$ cat config.mk
export PLATFORM = ihp-sg13g2
export DESIGN_NAME = segseq_ctl
export DESIGN_NICKNAME = d
export VERILOG_FILES = /design/src/rtl/segseq_ctl.sv
export SDC_FILE = /design/constraint.sdc
export NUM_CORES = 1
export LEC_CHECK = 0
export ABC_AREA = 1
export BUFFER_PORTS_ARGS = -buffer_cell sg13g2_buf_2
export CAP_MARGIN = 40
export CORE_MARGIN = 20
export CORE_UTILIZATION = 25
export CTS_CLUSTER_DIAMETER = 50
export CTS_CLUSTER_SIZE = 4
export DETAILED_ROUTE_END_ITERATION = 8
export REMOVE_ABC_BUFFERS = 1
export SKIP_CTS_REPAIR_TIMING = 1
export SLEW_MARGIN = 20
export SYNTH_ARGS = -nofsm -noshare
export SYNTH_HDL_FRONTEND = slang
export SYNTH_SLANG_ARGS = --single-unit
$ cat constraint.sdc
create_clock -name clock -period 1.1 [get_ports clock]
set_input_delay 0.11 -clock clock [delete_from_list [all_inputs] [get_ports clock]]
set_output_delay 0.11 -clock clock [all_outputs]
set_load 0.01 [all_outputs]
$ cat src/rtl/segseq_ctl.sv
// rtl/segseq_ctl.sv - expands a block command into per-word segment ops and buffers read returns
module segseq_ctl #(
  parameter int AW = 4,
  parameter int DW = 8,
  parameter int LW = 5
) (
  input  logic          clock,
  input  logic          reset,
  input  logic          cmd_valid,
  output logic          cmd_ready,
  input  logic [AW-1:0] cmd_base,
  input  logic [LW-1:0] cmd_len,
  input  logic          cmd_write,
  input  logic [DW-1:0] wdata,
  input  logic          wdata_valid,
  output logic          wdata_ready,
  output logic [AW-1:0] seg_addr,
  output logic [DW-1:0] seg_dataW,
  output logic          seg_write,
  output logic          seg_valid,
  input  logic          seg_ready,
  input  logic [DW-1:0] seg_dataR,
  input  logic          seg_dataR_valid,
  output logic [DW-1:0] rdata,
  output logic          rdata_valid,
  input  logic          rdata_ready,
  output logic          done
);

  typedef enum logic [1:0] {
    IDLE  = 2'd0,
    ISSUE = 2'd1,
    DRAIN = 2'd2
  } state_t;

  state_t        state;
  state_t        state_nxt;

  // Command context: current address, ops still to issue, block direction.
  logic [AW-1:0] addr_q;
  logic [LW-1:0] remain_q;
  logic          mode_wr_q;

  // Reads issued to the segment whose data has not yet come back.
  logic [1:0]    outst_q;
  logic [1:0]    outst_nxt;

  // Two-entry read return FIFO.
  logic [DW-1:0] buf_mem [2];
  logic          buf_wp;
  logic          buf_rp;
  logic [1:0]    buf_cnt;
  logic [1:0]    buf_cnt_nxt;

  logic          done_q;
  logic          done_set;

  logic          cmd_fire;
  logic          op_fire;
  logic          last_fire;
  logic          rd_fire;
  logic          ret_ok;
  logic          push;
  logic          pop;
  logic [2:0]    inflight;
  logic          rd_room;

  assign cmd_fire  = cmd_valid & cmd_ready;
  assign op_fire   = seg_valid & seg_ready;
  assign last_fire = op_fire & (remain_q == LW'(1));
  assign rd_fire   = op_fire & ~mode_wr_q;

  // A return with nothing outstanding is a protocol error; drop it entirely.
  assign ret_ok    = seg_dataR_valid & (outst_q != 2'd0);
  assign push      = ret_ok;
  assign pop       = rdata_valid & rdata_ready;

  // Issuing only while in-flight plus buffered words is below two guarantees
  // every returning word has a buffer slot, so push never meets a full FIFO.
  assign inflight  = {1'b0, outst_q} + {1'b0, buf_cnt};
  assign rd_room   = (inflight < 3'd2);

  assign buf_cnt_nxt = buf_cnt + {1'b0, push} - {1'b0, pop};

  // Outstanding count: read issue adds one, accepted return removes one.
  always_comb begin
    outst_nxt = outst_q;
    if (rd_fire && !ret_ok) begin
      outst_nxt = outst_q + 2'd1;
    end else if (!rd_fire && ret_ok) begin
      outst_nxt = outst_q - 2'd1;
    end
  end

  // State register.
  always_ff @(posedge clock or negedge reset) begin
    if (!reset) begin
      state <= IDLE;
    end else begin
      state <= state_nxt;
    end
  end

  // Next-state logic; also decides when the completion pulse is due.
  always_comb begin
    state_nxt = state;
    done_set  = 1'b0;
    case (state)
      IDLE: begin
        if (cmd_fire) begin
          if (cmd_len == '0) begin
            done_set = 1'b1;
          end else begin
            state_nxt = ISSUE;
          end
        end
      end
      ISSUE: begin
        if (last_fire) begin
          if (mode_wr_q) begin
            state_nxt = IDLE;
            done_set  = 1'b1;
          end else begin
            state_nxt = DRAIN;
          end
        end
      end
      DRAIN: begin
        // Look at next-cycle occupancy so done follows the final pop by one cycle.
        if (outst_nxt == 2'd0 && buf_cnt_nxt == 2'd0) begin
          state_nxt = IDLE;
          done_set  = 1'b1;
        end
      end
      default: begin
        state_nxt = IDLE;
      end
    endcase
  end

  // Output decode: write data passes straight through, reads are throttled by buffer room.
  always_comb begin
    cmd_ready   = (state == IDLE);
    seg_addr    = addr_q;
    seg_write   = 1'b0;
    seg_dataW   = '0;
    seg_valid   = 1'b0;
    wdata_ready = 1'b0;
    if (state == ISSUE) begin
      if (mode_wr_q) begin
        seg_write   = 1'b1;
        seg_dataW   = wdata;
        seg_valid   = wdata_valid;
        wdata_ready = seg_ready;
      end else begin
        seg_valid   = rd_room;
      end
    end
    rdata       = buf_mem[buf_rp];
    rdata_valid = (buf_cnt != 2'd0);
    done        = done_q;
  end

  // Command context registers and the registered completion pulse.
  always_ff @(posedge clock or negedge reset) begin
    if (!reset) begin
      addr_q    <= '0;
      remain_q  <= '0;
      mode_wr_q <= 1'b0;
      done_q    <= 1'b0;
    end else begin
      done_q <= done_set;
      if (cmd_fire && (cmd_len != '0)) begin
        addr_q    <= cmd_base;
        remain_q  <= cmd_len;
        mode_wr_q <= cmd_write;
      end else if (op_fire) begin
        addr_q   <= addr_q + AW'(1);
        remain_q <= remain_q - LW'(1);
      end
    end
  end

  // Outstanding counter and FIFO pointers; reset discards any buffered words.
  always_ff @(posedge clock or negedge reset) begin
    if (!reset) begin
      outst_q <= 2'd0;
      buf_wp  <= 1'b0;
      buf_rp  <= 1'b0;
      buf_cnt <= 2'd0;
    end else begin
      outst_q <= outst_nxt;
      buf_cnt <= buf_cnt_nxt;
      if (push) begin
        buf_wp <= ~buf_wp;
      end
      if (pop) begin
        buf_rp <= ~buf_rp;
      end
    end
  end

  // FIFO storage; contents are don't-care while the count says empty.
  always_ff @(posedge clock) begin
    if (push) begin
      buf_mem[buf_wp] <= seg_dataR;
    end
  end

endmodule

==> flow_summary.json, run 1 <==
{
  "status": "finished, final reports clean",
  "routed-wl-metal3_um": 2910,
  "skew_ns": 0.00290,
  "vdd_drop_max_uv": 11900,
  "die_h_um": 154,
  "drc_errors": 0,
  "cp-start-kind": "flop",
  "drv_fanout": 0,
  "num-nets-final": 347,
  "cts-root-buf": "buf_4",
  "die_w_um": 154,
  "crit_path_end_kind": "output port",
  "grt_overflow": 0,
  "ant_nets": 0,
  "place.gp.congestion": 0.490,
  "grt_start_max_net_pins": 9,
  "insertion_delay_ns": 0.22,
  "hp-class": "in2reg",
  "switching_share": 0.293,
  "p_clk_frac": 0.114,
  "rsz0062_at_grt": "true",
  "slew_viol_final": 0,
  "io_pins": 59,
  "cp_data_required_time_ns": 0.99,
  "vias_per_cell": 5.08,
  "synth_seq_cells": 35,
  "via_count": 1611,
  "dr.pass1.iters": 4,
  "initial_core_util": 0.262,
  "wirelength_um": 6920,
  "avgSynthCellArea_um2": 15.5,
  "yosys_warnings": 1,
  "combPwrFrac": 0.371,
  "cts_buffers": 9,
  "fmax_ghz": 0.928,
  "grt_first_pass_wirelength_um": 10200,
  "wl_metal4_um": 22,
  "tap_cells": 0,
  "die-area_um2": 23900,
  "critPathKind": "reg2out",
  "setup_violations": 0,
  "timing.final.hold_violations": 0,
  "wire_per_inst_um": 21.8,
  "cp.arrival_ns": 0.97,
  "synth_comb_area_leader": "simple AND/OR/NAND/NOR gates",
  "p_int_mw": 3.85,
  "synth_mux_area_frac": 0.0443,
  "fin_crit_sh": 0.980,
  "p_sw_mw": 1.60,
  "clock_sinks": 35,
  "p_total_mw": 5.45,
  "fin_util": 0.346,
  "dp_hpwl_um": 5490,
  "antenna_cells": 0,
  "fin_hold_ws_ns": 0.0582,
  "clockBufferDepth": 2,
  "synth-seq-area-share": 0.523,
  "worstPathMaxFanout": 8,
  "grt_antenna_before_repair": 0,
  "area_delta_synth_final_pct": 32.1,
  "cap_viol_max_count": 0,
  "path_clk_slew_ns": 0.04,
  "cts_max_level": 3,
  "dominantRegCellSynth": "dfrbpq_1",
  "drt_iter0_drc": 61,
  "grtUsageTotal": 0.0402,
  "syn-cell-area_um2": 3280,
  "wl_metal2_um": 3980,
  "relSlewSlack": 0.929,
  "port_buffers": 58,
  "synthDistinctLibCells": 25,
  "synthSimpleGateAreaFrac": 0.235,
  "fin_crit_ns": 1.08,
  "cts_tree": "done",
  "synth_compound_gate_area_share": 0.108,
  "leakage_nw": 532,
  "syn_inst": 212,
  "synthXorXnorAreaFrac": 0.0266,
  "grt_pass1_vias": 1635,
  "drive_above_1_share": 0.334,
  "core_um2": 12500,
  "powerDensity_nw_per_um2": 1260,
  "rows": 29,
  "p_seq_frac": 0.514,
  "tightest_slew_ns": 0.179
}
-- metal layers --
metal | part of all wire | vias to the layer above | track usage
Metal1 | - | 902 | -
Metal2 | 0.58 | 703 | 0.0999
Metal3 | 0.42 | 6 | 0.0649
Metal4 | 0.0032 | 0 | 0
Metal5 | 0 | - | 0
-- placed cells by master, fill, tap and decap left out, types with 7 or more instances in the layout --
master and instances:
buf_2 62, nand2_1 39, inv_1 28, dfrbpq_1 28, o21ai_1 25, tiehi 16, buf_1 14, nor2_1 12
buf_4 12, mux2_1 8, nand3_1 8, nor2b_2 7, dfrbpq_2 7
-- synth_stat cells (5+ instances only) --
cell type / count / share of area
nand2_1: 40 / 0.089
dfrbpq_1: 35 / 0.52
inv_1: 25 / 0.042
o21ai_1: 25 / 0.069
nor2_1: 13 / 0.029
nor2b_1: 11 / 0.030
mux2_1: 8 / 0.044
nand3_1: 8 / 0.022
a21oi_1: 6 / 0.017
nand2_2: 5 / 0.017
nand2b_1: 5 / 0.014
-- flip-flops by register name, indices dropped and copies added, names as in the netlist --
signal     flops
state          2
buf_rp         1
buf_mem       16
remain_q       5
done           1
seg_addr       4
buf_cnt        2
outst_q        2
buf_wp         1
mode_wr_q      1
-- worst max-delay path: stages (launching register included) --
cell	delay (ns)
dfrbpq_2	0.21
inv_2	0.04
nor3_2	0.11
buf_2	0.12
inv_4	0.04
buf_16	0.07
nor2b_1	0.05
buf_2	0.09
-- power by group through the flow --
| stage | Clock (mW) | Combinational, mW | Sequential [mW] |
|---|---|---|---|
| floorplan | 0 | 1.09 | 2.75 |
| global placement | 0 | 1.81 | 2.78 |
| detailed placement | 0 | 1.83 | 2.79 |
| CTS | 0.652 | 1.84 | 2.77 |
| global route | 0.702 | 2.26 | 2.84 |
| finish | 0.623 | 2.02 | 2.80 |
-- per-stage QoR --
| step | setup slack (ns) | instance area, um2 | setup TNS [ns] | cells |
|---|---|---|---|---|
| global placement | 0.0625 | 4030 | 0 | 298 |
| finish | 0.0224 | 4330 | 0 | 317 |
| detailed placement | 0.00365 | 4030 | 0 | 298 |
| global route | -0.0450 | 4330 | -0.393 | 317 |
| CTS | -0.100 | 4190 | -0.627 | 312 |
| floorplan | 0.0909 | 3360 | 0 | 223 |
-- kinds of logic (layout without fill, tap and decap cells) --
kind of cell / count (synthesis) / count (layout)
flops: 35 / 35
buf+inv: 33 / 123
mux: 8 / 8
compound gates: 37 / 37
other cells: 1 / 16
simple gates: 92 / 92
xor+xnor: 6 / 6
-- final cells by class --
cell class	count	area, um2
inverters	29	176
flip-flops and latches	35	1730
fillers	837	8200
repair buffers	80	753
clock inverters	5	27.2
clock buffers	9	131
multi-input cells	143	1400
tie cells	16	116
-- worst paths after layout --
kind	start	to	slack, ns	cells after the start
worst max register to register	mode_wr_q	seg_addr[2]	0.05	9
worst max-delay path	mode_wr_q	seg_dataW[1]	0.02	7
max in group asynchronous	reset	outst_q[0]	0.73	2
worst min register to register	buf_mem[1][0]	buf_mem[1][0]	0.29	2
worst min-delay path	cmd_write	mode_wr_q	0.06	3
min in group asynchronous	reset	seg_addr[0]	0.14	1
(Power assumes the default switching activity.)
==> run 2: changes to the inputs <==
--- a/config.mk
+++ b/config.mk
@@ -5,7 +5,7 @@
 export SDC_FILE = /design/constraint.sdc
 export NUM_CORES = 1
 export LEC_CHECK = 0
-export ABC_AREA = 1
+export ABC_CLOCK_PERIOD_IN_PS = 1100
 export BUFFER_PORTS_ARGS = -buffer_cell sg13g2_buf_2
 export CAP_MARGIN = 40
 export CORE_MARGIN = 20
==> run 2 against run 1 <==
Net effect:
- final cell count shrank 11%
- routed wire length shrank 3.2%
- via count shrank 10%
- clock power shrank 1%
- non-clock buffer count grew 1
- sequential share of layout area is essentially flat
- die area grew 0.12%
- largest cell class unchanged
==> flow_summary.json, run 2 <==
{
  "hp-class": "in2reg",
  "fin_util": 0.344,
  "fmax_ghz": 0.921,
  "dominantRegCellSynth": "dfrbpq_1",
  "setup_tns_ns": 0,
  "post-place-ws_ns": 0.0348,
  "wl_metal4_um": 73,
  "port_buffers": 58,
  "die_h_um": 155,
  "cts_tree": "done",
  "slew_viol_final": 0,
  "wirelength_um": 6700,
  "grt_start_max_net_pins": 9,
  "regMostFlops": "buf_mem",
  "skew_ns": 0.00568,
  "worstPathMaxFanout": 4,
  "clockBufferDepth": 2,
  "synth_common_cells": "35 x dfrbpq_1, 26 x mux2_1, 15 x and2_1, 15 x o21ai_1, 13 x nand2_1",
  "fin_crit_sh": 0.988,
  "timing.final.hold_violations": 0,
  "dpl_cell_area_um2": 4020,
  "tightest_slew_ns": 0.243,
  "dp_cells": 259,
  "synth_area_leaders": "dfrbpq_1 52%, mux2_1 14%, and2_1 4.1%",
  "ant_nets": 0,
  "yosys_warnings": 1,
  "cts_max_level": 3,
  "final_area_um2": 4300,
  "place.gp.congestion": 0.541,
  "cp_data_required_time_ns": 1.19,
  "rsz0062_at_grt": "true",
  "drc_errors": 0,
  "p_total_mw": 5.40,
  "vdd_drop_max_uv": 7690,
  "die-area_um2": 23900,
  "avgSynthCellArea_um2": 18.5,
  "cp-start-kind": "flop",
  "endpoint": "remain_q[1]",
  "nFillCells": 861,
  "io_pins": 59,
  "via_count": 1443,
  "vias_per_cell": 5.10,
  "fin_crit_ns": 1.09,
  "drv_fanout": 0,
  "synth_most_common_cell": "dfrbpq_1",
  "rows": 29,
  "wire_per_inst_um": 23.7,
  "grt_pass1_vias": 1512,
  "yosysTopAreaCellShare": 0.522,
  "fin_hold_ws_ns": 0.0452,
  "grtUsageTotal": 0.0385,
  "worst-r2r-setup-slack_ns": 0.01,
  "num-nets-final": 313,
  "clock_sinks": 35,
  "synth_top_cell_by_area": "dfrbpq_1",
  "powerDensity_nw_per_um2": 1250,
  "crit_path_start": "state[1]",
  "fin_ws_ns": 0.0137,
  "cp.arrival_ns": 1.17,
  "area_delta_synth_final_pct": 31.1,
  "relSlewSlack": 0.903,
  "tap_cells": 0,
  "setup_violations": 0,
  "dp_hpwl_um": 5390,
  "cap_viol_max_count": 0,
  "drt_iter0_drc": 43,
  "routed-wl-metal3_um": 2750,
  "rr_worst_depth": 5,
  "syn-cell-area_um2": 3280,
  "synth_seq_cells": 35,
  "rr_startpoint": "state[1]",
  "antenna_cells": 0,
  "grt_antenna_before_repair": 0,
  "drive_above_1_share": 0.322,
  "final_cell_mix": "63 x buf_2, 33 x dfrbpq_1, 26 x mux2_1",
  "cts_buffers": 9,
  "grt_overflow": 0,
  "insertion_delay_ns": 0.23,
  "path_clk_slew_ns": 0.04,
  "status": "finished, final reports clean",
  "initial_core_util": 0.262,
  "layout_commonest_cell": "buf_2",
  "syn_inst": 177,
  "synthDistinctLibCells": 31,
  "wl_metal2_um": 3880,
  "synth-seq-area-share": 0.522,
  "largest_reg_flops": 16,
  "dr.pass1.iters": 4,
  "critPathKind": "reg2reg",
  "core_um2": 12500,
  "r2r-end": "remain_q[1]",
  "crit_path_end_kind": "flop",
  "grt_first_pass_wirelength_um": 9970,
  "fin_cells": 283,
  "leakage_nw": 528,
  "cts-root-buf": "buf_4",
  "die_w_um": 155
}
run 2: changes by cell type after synthesis, moves of 4 or more:
cell	previous run	this run
inv_1	25	7
nand2_1	40	13
mux2_1	8	26
o21ai_1	25	15
nand3_1	8	3
and2_1	0	15
nor2_1	13	8
nand2_2	5	0
nor2b_1	11	7
run 2: critical path: stages (launching register included):
cell and delay, ns:
dfrbpq_2 0.20, nand3b_1 0.19, nor2_1 0.20, nor2_2 0.10
mux2_1 0.14, a221oi_1 0.12
run 2: how the worst min path moves through the flow:
stage	startpoint	end	cells after the start
final	cmd_base[2]	seg_addr[2]	3
after global routing	cmd_base[0]	seg_addr[0]	3
after CTS	cmd_base[2]	seg_addr[2]	3
after floorplan	seg_dataR_valid	outst_q[1]	1
after global placement	cmd_base[2]	seg_addr[2]	3
after detailed placement	cmd_base[2]	seg_addr[2]	3
run 2: final cells by class:
class / count / area [um2] / share of cell area
multi-input combinational: 130 / 1510 / 0.352
clock inverter: 5 / 27.2 / 0.00633
sequential: 35 / 1720 / 0.399
inverter: 7 / 38.1 / 0.00886
timing repair buffer: 81 / 758 / 0.176
clock buffer: 9 / 131 / 0.0304
tie: 16 / 116 / 0.0270
run 2: power by group:
part	switching [mW]	internal [mW]
Combinational	0.848	1.14
Clock	0.301	0.313
Sequential	0.257	2.53
run 2: logic make-up after synthesis:
kind of cell	count (synthesis)	share of synthesized area
multiplexers	26	0.144
AND/OR/NAND/NOR	68	0.190
other	1	0.00221
XOR/XNOR	7	0.0310
flip-flops	35	0.522
buffers and inverters	11	0.0210
AO/OA/AOI/OAI	29	0.0895
run 2: per-layer routing:
| layer | part of all wire | track usage | vias to the layer above |
|---|---|---|---|
| Metal3 | 0.41 | 0.0557 | 13 |
| Metal4 | 0.011 | 0 | 0 |
| Metal1 | - | - | 833 |
| Metal5 | 0 | 0 | - |
| Metal2 | 0.58 | 0.104 | 597 |
==> run 3: changes to the inputs <==
--- a/config.mk
+++ b/config.mk
@@ -14,6 +14,7 @@
 export CTS_CLUSTER_SIZE = 4
 export DETAILED_ROUTE_END_ITERATION = 8
 export REMOVE_ABC_BUFFERS = 1
+export SETUP_SLACK_MARGIN = 0.15
 export SKIP_CTS_REPAIR_TIMING = 1
 export SLEW_MARGIN = 20
 export SYNTH_ARGS = -nofsm -noshare
==> run 3 against run 2 <==
Net effect:
- the run now ends with setup timing unresolved
- critical path depth is 1 higher
- first-iteration DRC count is 81% higher
- final area grew 2.9%
- hold slack improved by 0.0019 ns
- die area is the same
- power rose by 3.1%
- combinational power increased by 9%
- clock power about the same
- largest cell class unchanged
- largest power group unchanged
==> flow_summary.json, run 3 (synthesized netlist as in run 2, its figures left out) <==
{
  "fin_ws_ns": -0.00786,
  "cp.arrival_ns": 1.20,
  "fin_hold_ws_ns": 0.0471,
  "critPathKind": "reg2reg",
  "drive_above_1_share": 0.331,
  "initial_core_util": 0.262,
  "crit_path_top_delay_cell": "nor3_2",
  "critPathMaxStageDelay_ns": 0.21,
  "multi_input_area_um2": 1520,
  "grtUsageTotal": 0.0385,
  "rows": 29,
  "wl_metal2_um": 4110,
  "grt_pass1_vias": 1512,
  "cts_tree": "done",
  "hp-class": "in2reg",
  "drt_iter0_drc": 78,
  "port_buffers": 58,
  "tap_cells": 0,
  "wl_metal4_um": 102,
  "die_h_um": 155,
  "wirelength_um": 6960,
  "final_cell_mix": "63 x buf_2, 32 x dfrbpq_1, 26 x mux2_1",
  "num-nets-final": 323,
  "drv_fanout": 0,
  "fin_crit_ns": 1.11,
  "p_total_mw": 5.56,
  "cp_top_family": "simple AND/OR/NAND/NOR gates",
  "grt_first_pass_wirelength_um": 9970,
  "setup_tns_ns": -0.00786,
  "path_buf_inv": 2,
  "rsz0062_at_grt": "true",
  "grt_overflow": 0,
  "drc_errors": 0,
  "fin_crit_sh": 1.01,
  "dr.pass1.iters": 4,
  "violations": "setup timing",
  "wire_per_inst_um": 23.8,
  "tightest_slew_ns": 0.219,
  "dp_hpwl_um": 5390,
  "cp_data_required_time_ns": 1.19,
  "grt_start_max_net_pins": 9,
  "area_delta_synth_final_pct": 34.9,
  "cts-root-buf": "buf_4",
  "cap_viol_max_count": 0,
  "regMostFlops": "buf_mem",
  "path_clk_slew_ns": 0.04,
  "fin_util": 0.354,
  "io_pins": 59,
  "insertion_delay_ns": 0.22,
  "clockBufferDepth": 2,
  "cp.depth": 6,
  "layout_commonest_cell": "buf_2",
  "core_um2": 12500,
  "antenna_cells": 0,
  "cp-start-kind": "flop",
  "cts_max_level": 3,
  "worstPathMaxFanout": 4,
  "rr_worst_depth": 6,
  "vias_per_cell": 5.11,
  "routed-wl-metal3_um": 2750,
  "nFillCells": 856,
  "die_w_um": 155,
  "powerDensity_nw_per_um2": 1260,
  "holdPathStages": 3,
  "largest_reg_flops": 16,
  "timing.final.hold_violations": 0,
  "crit_path_end_kind": "flop",
  "leakage_nw": 523,
  "ant_nets": 0,
  "via_count": 1496,
  "fmax_ghz": 0.903,
  "vdd_drop_max_uv": 7330,
  "clock_sinks": 35,
  "setup_violations": 1,
  "path_cells": "nand3b_1, nor3_2, buf_1, buf_2, a21oi_2, o21ai_1",
  "ff_latch_area_um2": 1720,
  "worst-r2r-setup-slack_ns": -0.008,
  "status": "finished, violations left",
  "die-area_um2": 23900,
  "place.gp.congestion": 0.541,
  "cts_buffers": 9,
  "skew_ns": 0.00490,
  "relSlewSlack": 0.913,
  "grt_antenna_before_repair": 0,
  "slew_viol_final": 0
}
run 3: cell count changes in the layout (fill, tap and decap cells not counted):
| cell | delta |
|---|---|
| a21oi_1 | -1 |
| a21oi_2 | +1 |
| buf_1 | +8 |
| buf_4 | -1 |
| buf_8 | +3 |
| dfrbpq_1 | -1 |
| dfrbpq_2 | +1 |
| nand2_1 | -1 |
| nand2_2 | +1 |
| nor2_1 | -2 |
| nor2_2 | +2 |
| nor3_1 | +1 |
| nor3_2 | -1 |
run 3: metal layers:
layer / up-vias / share of wire / track usage
Metal5: - / 0 / 0
Metal2: 621 / 0.59 / 0.104
Metal3: 21 / 0.39 / 0.0557
Metal4: 0 / 0.015 / 0
Metal1: 854 / - / -
run 3: cell type report:
type / count / area share
timing repair buffer: 91 / 0.197
clock buffer: 9 / 0.0295
clock inverter: 5 / 0.00615
tie: 16 / 0.0262
inverter: 7 / 0.00861
multi-input combinational: 130 / 0.344
sequential: 35 / 0.389
run 3: per-stage QoR:
stage               cell area, um2  setup WS (ns)  instances
detailed placement            4020         0.0348        259
finish                        4430       -0.00786        293
global route                  4430        -0.0618        293
floorplan                     3360         0.0793        188
global placement              4020         0.0531        259
CTS                           4180        -0.0888        273
run 3: where the power goes:
part	total [mW]	switching [mW]	internal (mW)
logic	2.16	0.904	1.26
clock network	0.615	0.302	0.313
registers	2.79	0.250	2.54
run 3: final timing paths:
kind	end	from
hold / removal	seg_addr[2]	cmd_base[2]
hold reg to reg	buf_mem[0][2]	buf_mem[0][2]
setup reg to reg	outst_q[1]	state[1]
min in group asynchronous	remain_q[0]	reset
setup / recovery	outst_q[1]	state[1]
max in group asynchronous	seg_addr[0]	reset
run 3: tightest hold or removal path, delay by kind of cell:
| kind | cells | cell delay, ns |
|---|---|---|
| AND/OR/NAND/NOR | 1 | 0.03 |
| buffers and inverters | 1 | 0.06 |
| AO/OA/AOI/OAI | 1 | 0.04 |
